File: src/rtl/shared_reg_arbiter.sv
// Round-robin owner arbitration for a single shared WIDTH-bit register.
// Optional hold limit on a grant: define SRA_HOLD_TIMEOUT_EN.
module shared_reg_arbiter #(
    parameter int NREQ     = 4,
    parameter int WIDTH    = 8,
    parameter int MAX_HOLD = 8,
    localparam int OWNER_W = $clog2(NREQ)
) (
    input  logic                    clk,
    input  logic                    rst_n,
    input  logic [NREQ-1:0]         req,
    input  logic [NREQ-1:0]         wr_en,
    input  logic [NREQ*WIDTH-1:0]   wdata,
    output logic [NREQ-1:0]         gnt,
    output logic [WIDTH-1:0]        q,
    output logic                    q_valid,
    output logic [OWNER_W-1:0]      q_owner,
    output logic                    timeout
);

    typedef enum logic {
        IDLE  = 1'b0,
        GRANT = 1'b1
    } state_t;

    state_t                 state_q, state_d;
    logic [NREQ-1:0]        gnt_q, gnt_d;
    logic [OWNER_W-1:0]     owner_q, owner_d;
    logic [OWNER_W-1:0]     ptr_q, ptr_d;
    logic [WIDTH-1:0]       q_q, q_d;
    logic                   q_valid_q, q_valid_d;
    logic [OWNER_W-1:0]     q_owner_q, q_owner_d;

    logic [OWNER_W-1:0]     cand_idx [NREQ];
    logic [OWNER_W-1:0]     pick_idx;
    logic [OWNER_W-1:0]     next_ptr;
    logic [WIDTH-1:0]       owner_lane;
    logic                   wr_hit;
    logic                   limit_hit;
    logic                   release_evt;

    // cand_idx[k] is the requester k places after the pointer, wrapping at NREQ.
    generate
        for (genvar gi = 0; gi < NREQ; gi++) begin : g_cand
            logic [OWNER_W:0] sum;
            assign sum = {1'b0, ptr_q} + (OWNER_W+1)'(gi);
            assign cand_idx[gi] = (sum >= (OWNER_W+1)'(NREQ))
                                ? OWNER_W'(sum - (OWNER_W+1)'(NREQ))
                                : sum[OWNER_W-1:0];
        end
    endgenerate

    always_comb begin
        pick_idx = cand_idx[0];
        for (int k = NREQ - 1; k >= 0; k--) begin
            if (req[cand_idx[k]]) begin
                pick_idx = cand_idx[k];
            end
        end
    end

    assign owner_lane  = wdata[owner_q*WIDTH +: WIDTH];
    assign wr_hit      = |(gnt_q & wr_en);
    assign next_ptr    = (owner_q == OWNER_W'(NREQ - 1)) ? '0 : owner_q + 1'b1;
    assign release_evt = (state_q == GRANT) && (!req[owner_q] || limit_hit);

`ifdef SRA_HOLD_TIMEOUT_EN
    logic [7:0] hold_q, hold_d;
    logic       timeout_q, timeout_d;

    // hold_q counts completed grant cycles beyond the first one.
    assign limit_hit = (state_q == GRANT) && (hold_q == 8'(MAX_HOLD - 1));

    always_comb begin
        hold_d    = hold_q;
        timeout_d = 1'b0;
        if (state_q == IDLE) begin
            hold_d = 8'd0;
        end else if (release_evt) begin
            hold_d    = 8'd0;
            timeout_d = limit_hit && req[owner_q];
        end else begin
            hold_d = hold_q + 8'd1;
        end
    end

    always_ff @(posedge clk or negedge rst_n) begin
        if (!rst_n) begin
            hold_q    <= 8'd0;
            timeout_q <= 1'b0;
        end else begin
            hold_q    <= hold_d;
            timeout_q <= timeout_d;
        end
    end

    assign timeout = timeout_q;
`else
    // MAX_HOLD only matters when the hold limit is compiled in.
    logic unused_max_hold;
    assign unused_max_hold = ^8'(MAX_HOLD);
    assign limit_hit       = 1'b0;
    assign timeout         = 1'b0;
`endif

    always_comb begin
        state_d   = state_q;
        gnt_d     = gnt_q;
        owner_d   = owner_q;
        ptr_d     = ptr_q;
        q_d       = q_q;
        q_valid_d = q_valid_q;
        q_owner_d = q_owner_q;

        // A write lands whenever the lane was granted this cycle, even on release.
        if (wr_hit) begin
            q_d       = owner_lane;
            q_owner_d = owner_q;
            q_valid_d = 1'b1;
        end

        case (state_q)
            IDLE: begin
                if (|req) begin
                    state_d         = GRANT;
                    owner_d         = pick_idx;
                    gnt_d           = '0;
                    gnt_d[pick_idx] = 1'b1;
                end
            end
            GRANT: begin
                if (release_evt) begin
                    state_d = IDLE;
                    gnt_d   = '0;
                    ptr_d   = next_ptr;
                end
            end
            default: begin
                state_d = IDLE;
                gnt_d   = '0;
            end
        endcase
    end

    always_ff @(posedge clk or negedge rst_n) begin
        if (!rst_n) begin
            state_q   <= IDLE;
            gnt_q     <= '0;
            owner_q   <= '0;
            ptr_q     <= '0;
            q_q       <= '0;
            q_valid_q <= 1'b0;
            q_owner_q <= '0;
        end else begin
            state_q   <= state_d;
            gnt_q     <= gnt_d;
            owner_q   <= owner_d;
            ptr_q     <= ptr_d;
            q_q       <= q_d;
            q_valid_q <= q_valid_d;
            q_owner_q <= q_owner_d;
        end
    end

    assign gnt     = gnt_q;
    assign q       = q_q;
    assign q_valid = q_valid_q;
    assign q_owner = q_owner_q;

endmodule

File: config.mk
export PLATFORM = asap7
export DESIGN_NAME = shared_reg_arbiter
export DESIGN_NICKNAME = d
export VERILOG_FILES = /design/src/rtl/shared_reg_arbiter.sv
export SDC_FILE = /design/constraint.sdc
export NUM_CORES = 1
export LEC_CHECK = 0
export BUFFER_PORTS_ARGS = -buffer_cell BUFx2_ASAP7_75t_R
export CORE_MARGIN = 0.5
export CORE_UTILIZATION = 51
export CORNER = TC
export CTS_CLUSTER_DIAMETER = 40
export CTS_CLUSTER_SIZE = 40
export DETAILED_ROUTE_END_ITERATION = 8
export PLACE_DENSITY = 0.88
export SYNTH_ARGS = -nofsm -noshare
export SYNTH_HDL_FRONTEND = slang
export SYNTH_SLANG_ARGS = --single-unit
File: constraint.sdc
# times in ps, capacitances in fF
create_clock -name clk -period 225 [get_ports clk]
set_input_delay 45 -clock clk [delete_from_list [all_inputs] [get_ports clk]]
set_output_delay 45 -clock clk [all_outputs]
set_load 0.5 [all_outputs]
; Word-level counts from Yosys, hierarchy flattened
; Cells that the tools add are included.
[word_totals]
memories = 0
elab_cells = 67
in_bits = 42
register_bits = 20
latch_bits = 0
ramBits = 0
romBits = 0
[classes]
n_shift = 1
n_eq_ne = 3
bitwise = 2
div = 0
mux = 27
n_reduce_logical = 8
multipliers = 0
addsub = 8
n_lt_le_gt_ge = 11
[op_table]
columns = cell, n
row1 = indexed part select 32 x 6 -> 8 bit, 1
row2 = "less-than comparator 2 x 3 -> 1 bit, second input constant", 6
row3 = two-way mux 2 bit, 9
row4 = binary-select mux 1 bit (select 2 bit), 5
row5 = ">= comparator 3 bit, second input constant", 3
row6 = two-way mux 1 bit, 8
row7 = two-way mux 4 bit, 2
row8 = case mux 4 bit (2 select lines), 1
row9 = OR reduction 4 bit, 2
row10 = "subtractor 2 x 1 -> 2 bit, second input constant", 4
row11 = "adder 2 x 2 -> 3 bit, second input constant", 2
row12 = AND reduction 2 bit, 3
row13 = bitwise AND 4 bit, 1
row14 = "adder 2 x 1 -> 3 bit, second input constant", 1
row15 = ">= comparator 2 x 3 -> 1 bit, second input constant", 1
row16 = "adder 2 x 1 -> 2 bit, second input constant", 1
row17 = demux 1 bit (select 2 bit), 1
row18 = "== test 2 bit, second input constant", 1
row19 = ">= comparator 2 x 1 -> 1 bit, second input constant", 1
row20 = logical AND 1 bit, 2
row21 = "inequality test 2 x 1 -> 1 bit, second input constant", 1
row22 = "inequality test 2 bit, second input constant", 1
row23 = case mux 1 bit (2 select lines), 1
row24 = zero test 1 bit, 1
row25 = inverter 1 bit, 1

; Depth between registers and ports, before layout
; Gate-level depths: netlist of run 1.
[depth]
word_depth = 15
mapped_depth = 6
mapped_depth_nobuf = 4

; Worst setup path before layout of run 1
; Ideal clock, no wire load.
[synth_path]
path_type = register to register
startpoint = register owner_q[0]
endpoint = register q_q[5], in the netlist q[5]
required_ps = 198.1
path_stages_with_launch = 7
period_less_slack_ps = 217.6
arrival_time_ps = 190.7
setup_slack_ps = 7.4
cell_sequence = DFFASRHQNx1 -> BUFx6f -> BUFx3 -> NAND2x1 -> OA211x2 -> AO221x1 -> OAI21x1
[synth_via]
elab_chain_cells = 1
[synth_rtl]
columns = element, line
row1 = from (decl), 28  ; logic [OWNER_W-1:0] owner_q, owner_d;
row2 = from (signal assigned), 157  ; owner_q <= owner_d;
row3 = indexed part select 32 x 6 -> 8 bit, 62  ; assign owner_lane = wdata[owner_q*WIDTH +: WIDTH];
row4 = to (signal assigned), 159  ; q_q <= q_d;
row5 = to (decl), 30  ; logic [WIDTH-1:0] q_q, q_d;
; No other way between the ends.
; A chain may end at the register's enable or synchronous reset.

; Final worst setup path of run 1
[layout_path]
startpoint = register owner_q[0]
endpoint = register q_q[3], in the netlist q[3]
; Same word-level chain as after synthesis.

==> results of run 1 <==
-- cells by family after synthesis --
group / Yosys count / synth area share [%]
AOI/OAI and AO/OA: 64 / 37.0
xor gates and xnor gates: 1 / 0.737
buffers and inverters: 45 / 12.2
DFF: 20 / 34.9
other: 2 / 0.402
and+or+nand+nor: 36 / 14.8
-- sequential cells by signal, indices dropped and copies added (netlist names) --
register	cells
ptr_q	2
q	8
q_valid	1
q_owner	2
gnt	4
owner_q	2
state_q	1
-- timing repair --
item | in CTS | in global routing
resized for setup | 0 | 2
setup buffers | 0 | 2
endpoints found under the setup margin | 0 | 10
hold buffers | 0 | 0
-- synthesized netlist by cell type --
cell         number  area (sq um)
AND2x2            4         0.350
AND3x1            3         0.262
AO21x1            8         0.700
AO221x1          10          1.46
AO31x2            1         0.233
AO32x2            4         0.525
AOI211x1          2         0.350
AOI21x1           5         0.583
AOI22x1           2         0.292
BUFx2             8         0.583
BUFx3             3         0.262
BUFx6f            3         0.437
DFFASRHQNx1      20          7.58
INVx1            30          1.31
INVx2             1        0.0583
NAND2x1          11         0.962
NAND2x2           1         0.146
NOR2x1            1        0.0875
OA211x2          10          1.17
OA21x2            3         0.306
OA221x2           1         0.233
OA31x2            1         0.219
OAI21x1          17          1.98
OR2x2            11         0.962
OR3x1             4         0.350
OR4x1             1         0.102
TIEHIx1           1        0.0437
TIELOx1           1        0.0437
XNOR2x2           1         0.160
-- metal layers --
layer / vias to the layer above / track usage (%)
M2: 909 / 20.2
M4: 37 / 2.42
M5: 0 / 2.85
M7: - / 0
M1: 716 / -
M6: 0 / 0
M3: 122 / 21.2
-- worst register-to-register path: stages (launching register included) --
cell	delay (ps)
DFFASRHQNx1	82
BUFx6f	35
NAND2x1	12
OA211x2	34
AO221x1	34
OAI21x1	9
-- final cells by class --
type / instances / area (sq um)
Clock buffer: 4 / 0.394
Tie cell: 21 / 0.919
Tap cell: 48 / 1.40
Sequential cell: 20 / 7.58
Inverter: 31 / 1.37
Multi-Input combinational cell: 101 / 11.4
Timing Repair Buffer: 72 / 5.63
Fill cell: 233 / 13.3
-- through the flow --
stage,instances,worst slack (ps)
finish,297,-0.333
global route,297,-5.24
CTS,294,0.164
detailed placement,290,0.261
global placement,290,5.04
floorplan,187,7.39
-- final timing paths --
check | end | startpoint
setup / recovery | q[3] | owner_q[0]
hold / removal | q[6] | rst_n
setup reg to reg | q[3] | owner_q[0]
hold reg to reg | q[5] | q[5]
max in group asynchronous | q_owner[0] | rst_n
min in group clk | q[1] | wdata[1]
-- report_power, final --
part | internal, W | switching (W) | leakage (nW) | total, W
logic | 0.000247 | 0.000231 | 15.7 | 0.000478
clock network | 0.0000287 | 0.0000316 | 0.443 | 0.0000603
registers | 0.000175 | 0.0000373 | 3.51 | 0.000212
==> results.toml, run 1 <==
[outcome]
outcome = "finished, violations left"
violations = "setup timing"

[placed_design]
dpl.hpwl_um = 334
place.port_buffers = 56
placed_area_sq_um = 28.0
gp_congestion = 0.480

[synthesis]
syn_avg_cell_area_sq_um = 0.129
yosysWarnings = 1
ys_seq_area_share_pct = 34.9
postSynthCellCount = 168
yosysUniqueCellTypes = 29
yosys_register_bits = 20
syn-cell-area_sq_um = 21.8

[routing]
highest_layer = "M5"
routed_wl_um = 429
via_per_inst = 6.01
drt-wirelength-per-cell_um = 1.44
firstDrtPassIters = 4
postRouteAntennaNets = 0
wl_m2_um = 140
remaining_drc_errors = 0
dr_total_vias = 1784
drt_iter0_markers = 74
routed-wl-m3_um = 224
m4_length_um = 47

[finish]
postLayoutCoreUtil_pct = 68.4
area_growth_pct = 32.0
layout_commonest_cell = "BUFx2"
num-nets-final = 292
antenna_cells = 0
mostFrequentLayoutCells = "59 x BUFx2, 30 x INVx1, 20 x DFFASRHQNx1, 20 x TIEHIx1, 17 x OAI21x1"
fin_area_sq_um = 28.7
layout-drive-gt1-share_pct = 45.8

[timing]
rsz0062_at_grt = "yes"
tightest_slew_ps = 89.6
tns_ps = -0.333
fin_ws_ps = -0.333
setup_violations = 1
hold_viol = 0
finalCriticalPeriod_ps = 225
timing.final.crit_share_pct = 100
max_freq_mhz = 4440
whs_ps = 3.09
maxSlewHeadroom_pct = 72.0
finClkSkew_ps = 4.26
drv_slew = 0

[clock_tree]
h-tree-depth = 1
path_clk_slew_ps = 33
cts.sinks = 20
cts_tree = "built"
numCtsBuffers = 3
clock-root-buffer = "BUFx2"
cts_buffer_depth = 2
insertion_delay_ps = 46

[floorplanning]
io_pins = 58
die-area_sq_um = 56.7
rows = 24
fp.dieW_um = 7.53
die-height_um = 7.53
core_region_area_sq_um = 42.0
initial_core_util_pct = 51.8

[setup_path]
critPathLaunchType = "flip-flop"
r2r_slack_ps = -0.3
worstPathCellList = "BUFx6f -> NAND2x1 -> OA211x2 -> AO221x1 -> OAI21x1"
arrival_ps = 254
critPathRequiredTime_ps = 253
rr_worst_depth = 5
end_kind = "flip-flop"
path_buf_inv = 1
crit_type = "flip-flop to flip-flop"
worstPathMaxFanout = 13
crit_cells = 5
crit_family = "flip-flops"
cp_slowest_stage_delay_ps = 82
cp_slowest_cell = "DFFASRHQNx1"

[global_route]
grt_max_degree = 26
overflow = 0
grt_first_pass_wirelength_um = 707
grt_usage_pct = 9.67
first_global_vias = 1768

[power_and_ir_drop]
total_power_w = 0.000750
vdd_drop_max_mv = 5.80
p_leak_nw = 19.6
power_density_nw_per_um2 = 26100

[flow_run]
cap_violations = 0

[worst_hold_path]
hold_class = "input pin to async pin"
Note: power is estimated with default switching activity, not from simulation.
==> inputs of run 2 (changes only) <==
Settings changed: BUFFER_PORTS_ARGS -buffer_cell BUFx2_ASAP7_75t_R to -buffer_cell BUFx4_ASAP7_75t_R, CORE_UTILIZATION 51 to 46, PLACE_DENSITY 0.88 to 0.84.
Clock period 225 ps to 195 ps, I/O delays scaled along.
==> run 2 against run 1 <==
Compared with the run above: sequential share of layout area down 3.9 points; the run still ends with setup timing unresolved; design area up 17%; largest power group unchanged; worst setup slack worse by 24 ps.
==> results.toml, run 2 (synthesized netlist as in run 1, its figures left out) <==
[placed_design]
placed_cells = 305
dpl_worst_slack_ps = -39.8
dpl.hpwl_um = 374
gp_congestion = 0.490
place.port_buffers = 56

[floorplanning]
die-area_sq_um = 62.0
rows = 25
io_pins = 58
core_region_area_sq_um = 45.9
die-height_um = 7.88
initial_core_util_pct = 47.4
fp.dieW_um = 7.88

[setup_path]
end_kind = "flip-flop"
rr_worst_depth = 5
r2r_slack_ps = -24
cp_slowest_cell = "DFFASRHQNx1"
setup.worst_path.start = "owner_q[0]"
crit_type = "flip-flop to flip-flop"
worstPathMaxFanout = 7
cp_slowest_stage_delay_ps = 66
critPathLaunchType = "flip-flop"
worstPathCellList = "BUFx6f -> AND2x2 -> AO21x1 -> OA221x2 -> AO32x2"
r2r-start = "owner_q[0]"
path_buf_inv = 1
critPathRequiredTime_ps = 238
crit_family = "compound AO/OA/AOI/OAI gates"
timing.rr.end = "gnt[0]"
arrival_ps = 262

[timing]
timing.final.crit_share_pct = 112
maxSlewHeadroom_pct = 81.6
finClkSkew_ps = 4.64
rsz0062_at_grt = "yes"
drv_slew = 0
fin_ws_ps = -24.1
max_freq_mhz = 4560
hold_viol = 0
finalCriticalPeriod_ps = 219
tightest_slew_ps = 59.0
setup_violations = 17
whs_ps = 6.18

[finish]
fin_cells = 325
mostFrequentLayoutCells = "48 x BUFx4, 33 x BUFx3, 26 x INVx1, 20 x DFFASRHQNx1, 20 x TIEHIx1"
num-nets-final = 318
antenna_cells = 0
layout_commonest_cell = "BUFx4"
largest_reg_flops = 8
area_growth_pct = 54.8
fillers = 224
layout-drive-gt1-share_pct = 54.5

[worst_hold_path]
hold_class = "input pin to async pin"

[routing]
via_per_inst = 6.05
routed_wl_um = 496
postRouteAntennaNets = 0
drt-wirelength-per-cell_um = 1.53
firstDrtPassIters = 3
drt_iter0_markers = 53
remaining_drc_errors = 0
dr_total_vias = 1967

[global_route]
grt_usage_pct = 10.5
first_global_vias = 1924
overflow = 0
grt_first_pass_wirelength_um = 786
grt_max_degree = 21

[clock_tree]
cts_tree = "built"
cts_buffer_depth = 2
path_clk_slew_ps = 36
clock-root-buffer = "BUFx2"
numCtsBuffers = 3
cts.sinks = 20
insertion_delay_ps = 47
h-tree-depth = 1

[power_and_ir_drop]
p_leak_nw = 27.2
power_density_nw_per_um2 = 30900
vdd_drop_max_mv = 7.15

[outcome]
outcome = "finished, violations left"
violations = "setup timing"

[flow_run]
cap_violations = 0
[run 2: cell count changes in the layout (fill, tap and decap cells not counted), moves of 4 or more]
| cell | delta |
|---|---|
| BUFx4f | +8 |
| BUFx3 | +20 |
| INVx1 | -4 |
| BUFx2 | -55 |
| NAND2x1 | -6 |
| BUFx6f | +4 |
| NAND2x2 | +6 |
| BUFx4 | +48 |
| INVx2 | +4 |
[run 2: area by class of cell]
cell class | instances | area, sq um | area share, %
well taps | 50 | 1.46 | 4.33
flip-flops and latches | 20 | 7.58 | 22.5
tie cells | 21 | 0.919 | 2.73
repair buffers | 98 | 10.0 | 29.8
multi-input cells | 101 | 11.8 | 35.2
clock buffers | 4 | 0.394 | 1.17
inverters | 31 | 1.43 | 4.24
[run 2: per-layer routing]
metal  wire [um]  GRT usage [%]  vias up
M4            53           1.68       36
M6             0              0        0
M1             -              -      768
M3           259           23.6      138
M7             0              0        -
M5            26           4.34        0
M2           156           20.9     1025
[run 2: worst max-delay path by stage]
| stage | end | slack, ps | depth (start not counted) |
|---|---|---|---|
| 2_1_floorplan | q[5] | -16 | 6 |
| 3_3_place_gp | q[1] | -33 | 5 |
| 3_5_place_dp | q[1] | -40 | 5 |
| 4_1_cts | gnt[2] | -21 | 5 |
| 5_1_grt | gnt[2] | -29 | 5 |
| 6_report | gnt[0] | -24 | 5 |
[run 2: timing repair]
item / 4_1_cts / 5_1_grt
pin swaps: 7 / 8
setup buffers: 7 / 6
endpoints found under the setup margin: 22 / 29
cloned: 2 / 0
resized for setup: 9 / 14
hold endpoints to repair: 20 / 0
hold buffers: 1 / 0
[run 2: stage by stage]
step                      total power [W]  utilization (%)  setup TNS [ps]  area, sq um
after floorplan                  0.000692                -            -205         22.9
after global placement           0.000862             67.7            -393         31.1
after detailed placement         0.000871             67.7            -479         31.1
after CTS                        0.000997             71.2            -269         32.7
after global routing              0.00108             73.3            -407         33.7
final                             0.00104             73.3            -324         33.7
[run 2: where the power goes]
group          switching [W]  leakage (nW)  internal [W]  total [W]
logic               0.000318          23.3      0.000415   0.000732
registers          0.0000367          3.51      0.000201   0.000238
clock network      0.0000374         0.443     0.0000331  0.0000705
==> inputs of run 3 (changes only) <==
Settings changed: RECOVER_POWER set to 50.
==> run 3 against run 2 <==
Compared with the run above: the run still ends with setup timing unresolved; first-iteration DRC count fell by 21%; worst setup slack improved by 0.28 ps; sequential power barely moved; clock-buffer cell count did not move; total power barely moved; non-clock buffer count did not move; combinational power barely moved; sequential cell count did not move; via count fell by 0.56%; clock skew rose by 0.20 ps.
==> results.toml, run 3 (synthesized netlist as in run 1, its figures left out) <==
[outcome]
outcome = "finished, violations left"
violations = "setup timing"

[placed_design]
gp_congestion = 0.490
dpl_worst_slack_ps = -39.8
placed_cells = 305
dpl.hpwl_um = 374
place.port_buffers = 56

[floorplanning]
io_pins = 58
core_region_area_sq_um = 45.9
rows = 25
fp.dieW_um = 7.88
initial_core_util_pct = 47.4
die-height_um = 7.88
die-area_sq_um = 62.0

[clock_tree]
path_clk_slew_ps = 36
insertion_delay_ps = 47
clock-root-buffer = "BUFx2"
cts_tree = "built"
numCtsBuffers = 3
cts.sinks = 20
h-tree-depth = 1
cts_buffer_depth = 2

[worst_hold_path]
hold_class = "input pin to async pin"

[timing]
setup_violations = 17
fin_ws_ps = -23.9
timing.final.crit_share_pct = 112
maxSlewHeadroom_pct = 72.5
hold_viol = 0
finalCriticalPeriod_ps = 219
rsz0062_at_grt = "yes"
tightest_slew_ps = 87.8
max_freq_mhz = 4570
finClkSkew_ps = 4.84
drv_slew = 0

[finish]
antenna_cells = 0
largest_reg_flops = 8
layout_commonest_cell = "BUFx4"
num-nets-final = 318
area_growth_pct = 54.6
fin_cells = 325
mostFrequentLayoutCells = "47 x BUFx4, 33 x BUFx3, 26 x INVx1, 20 x DFFASRHQNx1, 20 x TIEHIx1"
layout-drive-gt1-share_pct = 54.5

[global_route]
grt_max_degree = 21
overflow = 0
grt_usage_pct = 10.5
first_global_vias = 1924
grt_first_pass_wirelength_um = 786

[setup_path]
critPathRequiredTime_ps = 238
arrival_ps = 262
rr_worst_depth = 5
crit_family = "compound AO/OA/AOI/OAI gates"
cp_slowest_stage_delay_ps = 66
worstPathMaxFanout = 7
end_kind = "flip-flop"
crit_type = "flip-flop to flip-flop"
cp_slowest_cell = "DFFASRHQNx1"
path_buf_inv = 1
crit_cells = 5
worstPathCellList = "BUFx6f -> AND2x4 -> AO21x1 -> OA221x2 -> AO32x2"
critPathLaunchType = "flip-flop"

[power_and_ir_drop]
power_density_nw_per_um2 = 30900
p_leak_nw = 27.2
vdd_drop_max_mv = 7.15

[routing]
dr_total_vias = 1956
firstDrtPassIters = 3
via_per_inst = 6.02
remaining_drc_errors = 0
postRouteAntennaNets = 0
drt_iter0_markers = 42
drt-wirelength-per-cell_um = 1.53
routed_wl_um = 496

[flow_run]
cap_violations = 0
## run 3: cell types whose count changed in the layout (fill, tap and decap cells not counted)
cell,before,now
BUFx2,4,5
BUFx4,48,47
## run 3: worst paths after layout
kind,start,endpoint,slack [ps]
min in group clk,wdata[5],q[5],34
max,owner_q[0],gnt[0],-24
min,rst_n,q[7],11
max in group asynchronous,rst_n,gnt[2],158
max reg2reg,owner_q[0],gnt[0],-24
min reg2reg,q[2],q[2],69
## run 3: layout make-up
type | instances | area, sq um
sequential | 20 | 7.58
clock buffer | 4 | 0.394
tie | 21 | 0.919
multi-input combinational | 101 | 11.8
inverter | 31 | 1.43
fill | 225 | 12.3
timing repair buffer | 98 | 10.0
tap | 50 | 1.46
## run 3: worst reg2reg max path, stage delays in order, from the launching register on
cell	delay, ps
DFFASRHQNx1	66
BUFx6f	27
AND2x4	21
AO21x1	23
OA221x2	40
AO32x2	38
## run 3: metrics by stage
stage          total power, W  area (sq um)  utilization (%)  TNS [ps]  hold slack (ps)
4_1_cts              0.000997          32.7             71.2      -269             8.20
3_5_place_dp         0.000871          31.1             67.7      -479             49.2
3_3_place_gp         0.000862          31.1             67.7      -393             49.0
5_1_grt               0.00108          33.6             73.2      -407             11.6
2_1_floorplan        0.000692          22.9                -      -205             17.8
6_report              0.00104          33.6             73.2      -318             10.7
## run 3: repair_timing
action / in CTS / in global routing
resized for setup: 9 / 14
setup endpoints to repair: 22 / 29
setup buffers: 7 / 6
gates cloned: 2 / 0
hold buffers: 1 / 0
pin swaps: 7 / 8
endpoints found under the hold margin: 20 / 0
## run 3: routing by layer
| layer | routed length [um] | GRT usage [%] | vias up |
|---|---|---|---|
| M1 | - | - | 768 |
| M2 | 151 | 20.9 | 1015 |
| M3 | 262 | 23.6 | 137 |
| M4 | 55 | 1.68 | 36 |
| M5 | 26 | 4.34 | 0 |
| M6 | 0 | 0 | 0 |
| M7 | 0 | 0 | - |
## run 3: report_power, final
part	total, W	switching [W]	leakage [nW]	internal [W]
Combinational	0.000732	0.000318	23.2	0.000414
Sequential	0.000238	0.0000365	3.51	0.000201
Clock	0.0000706	0.0000375	0.443	0.0000331
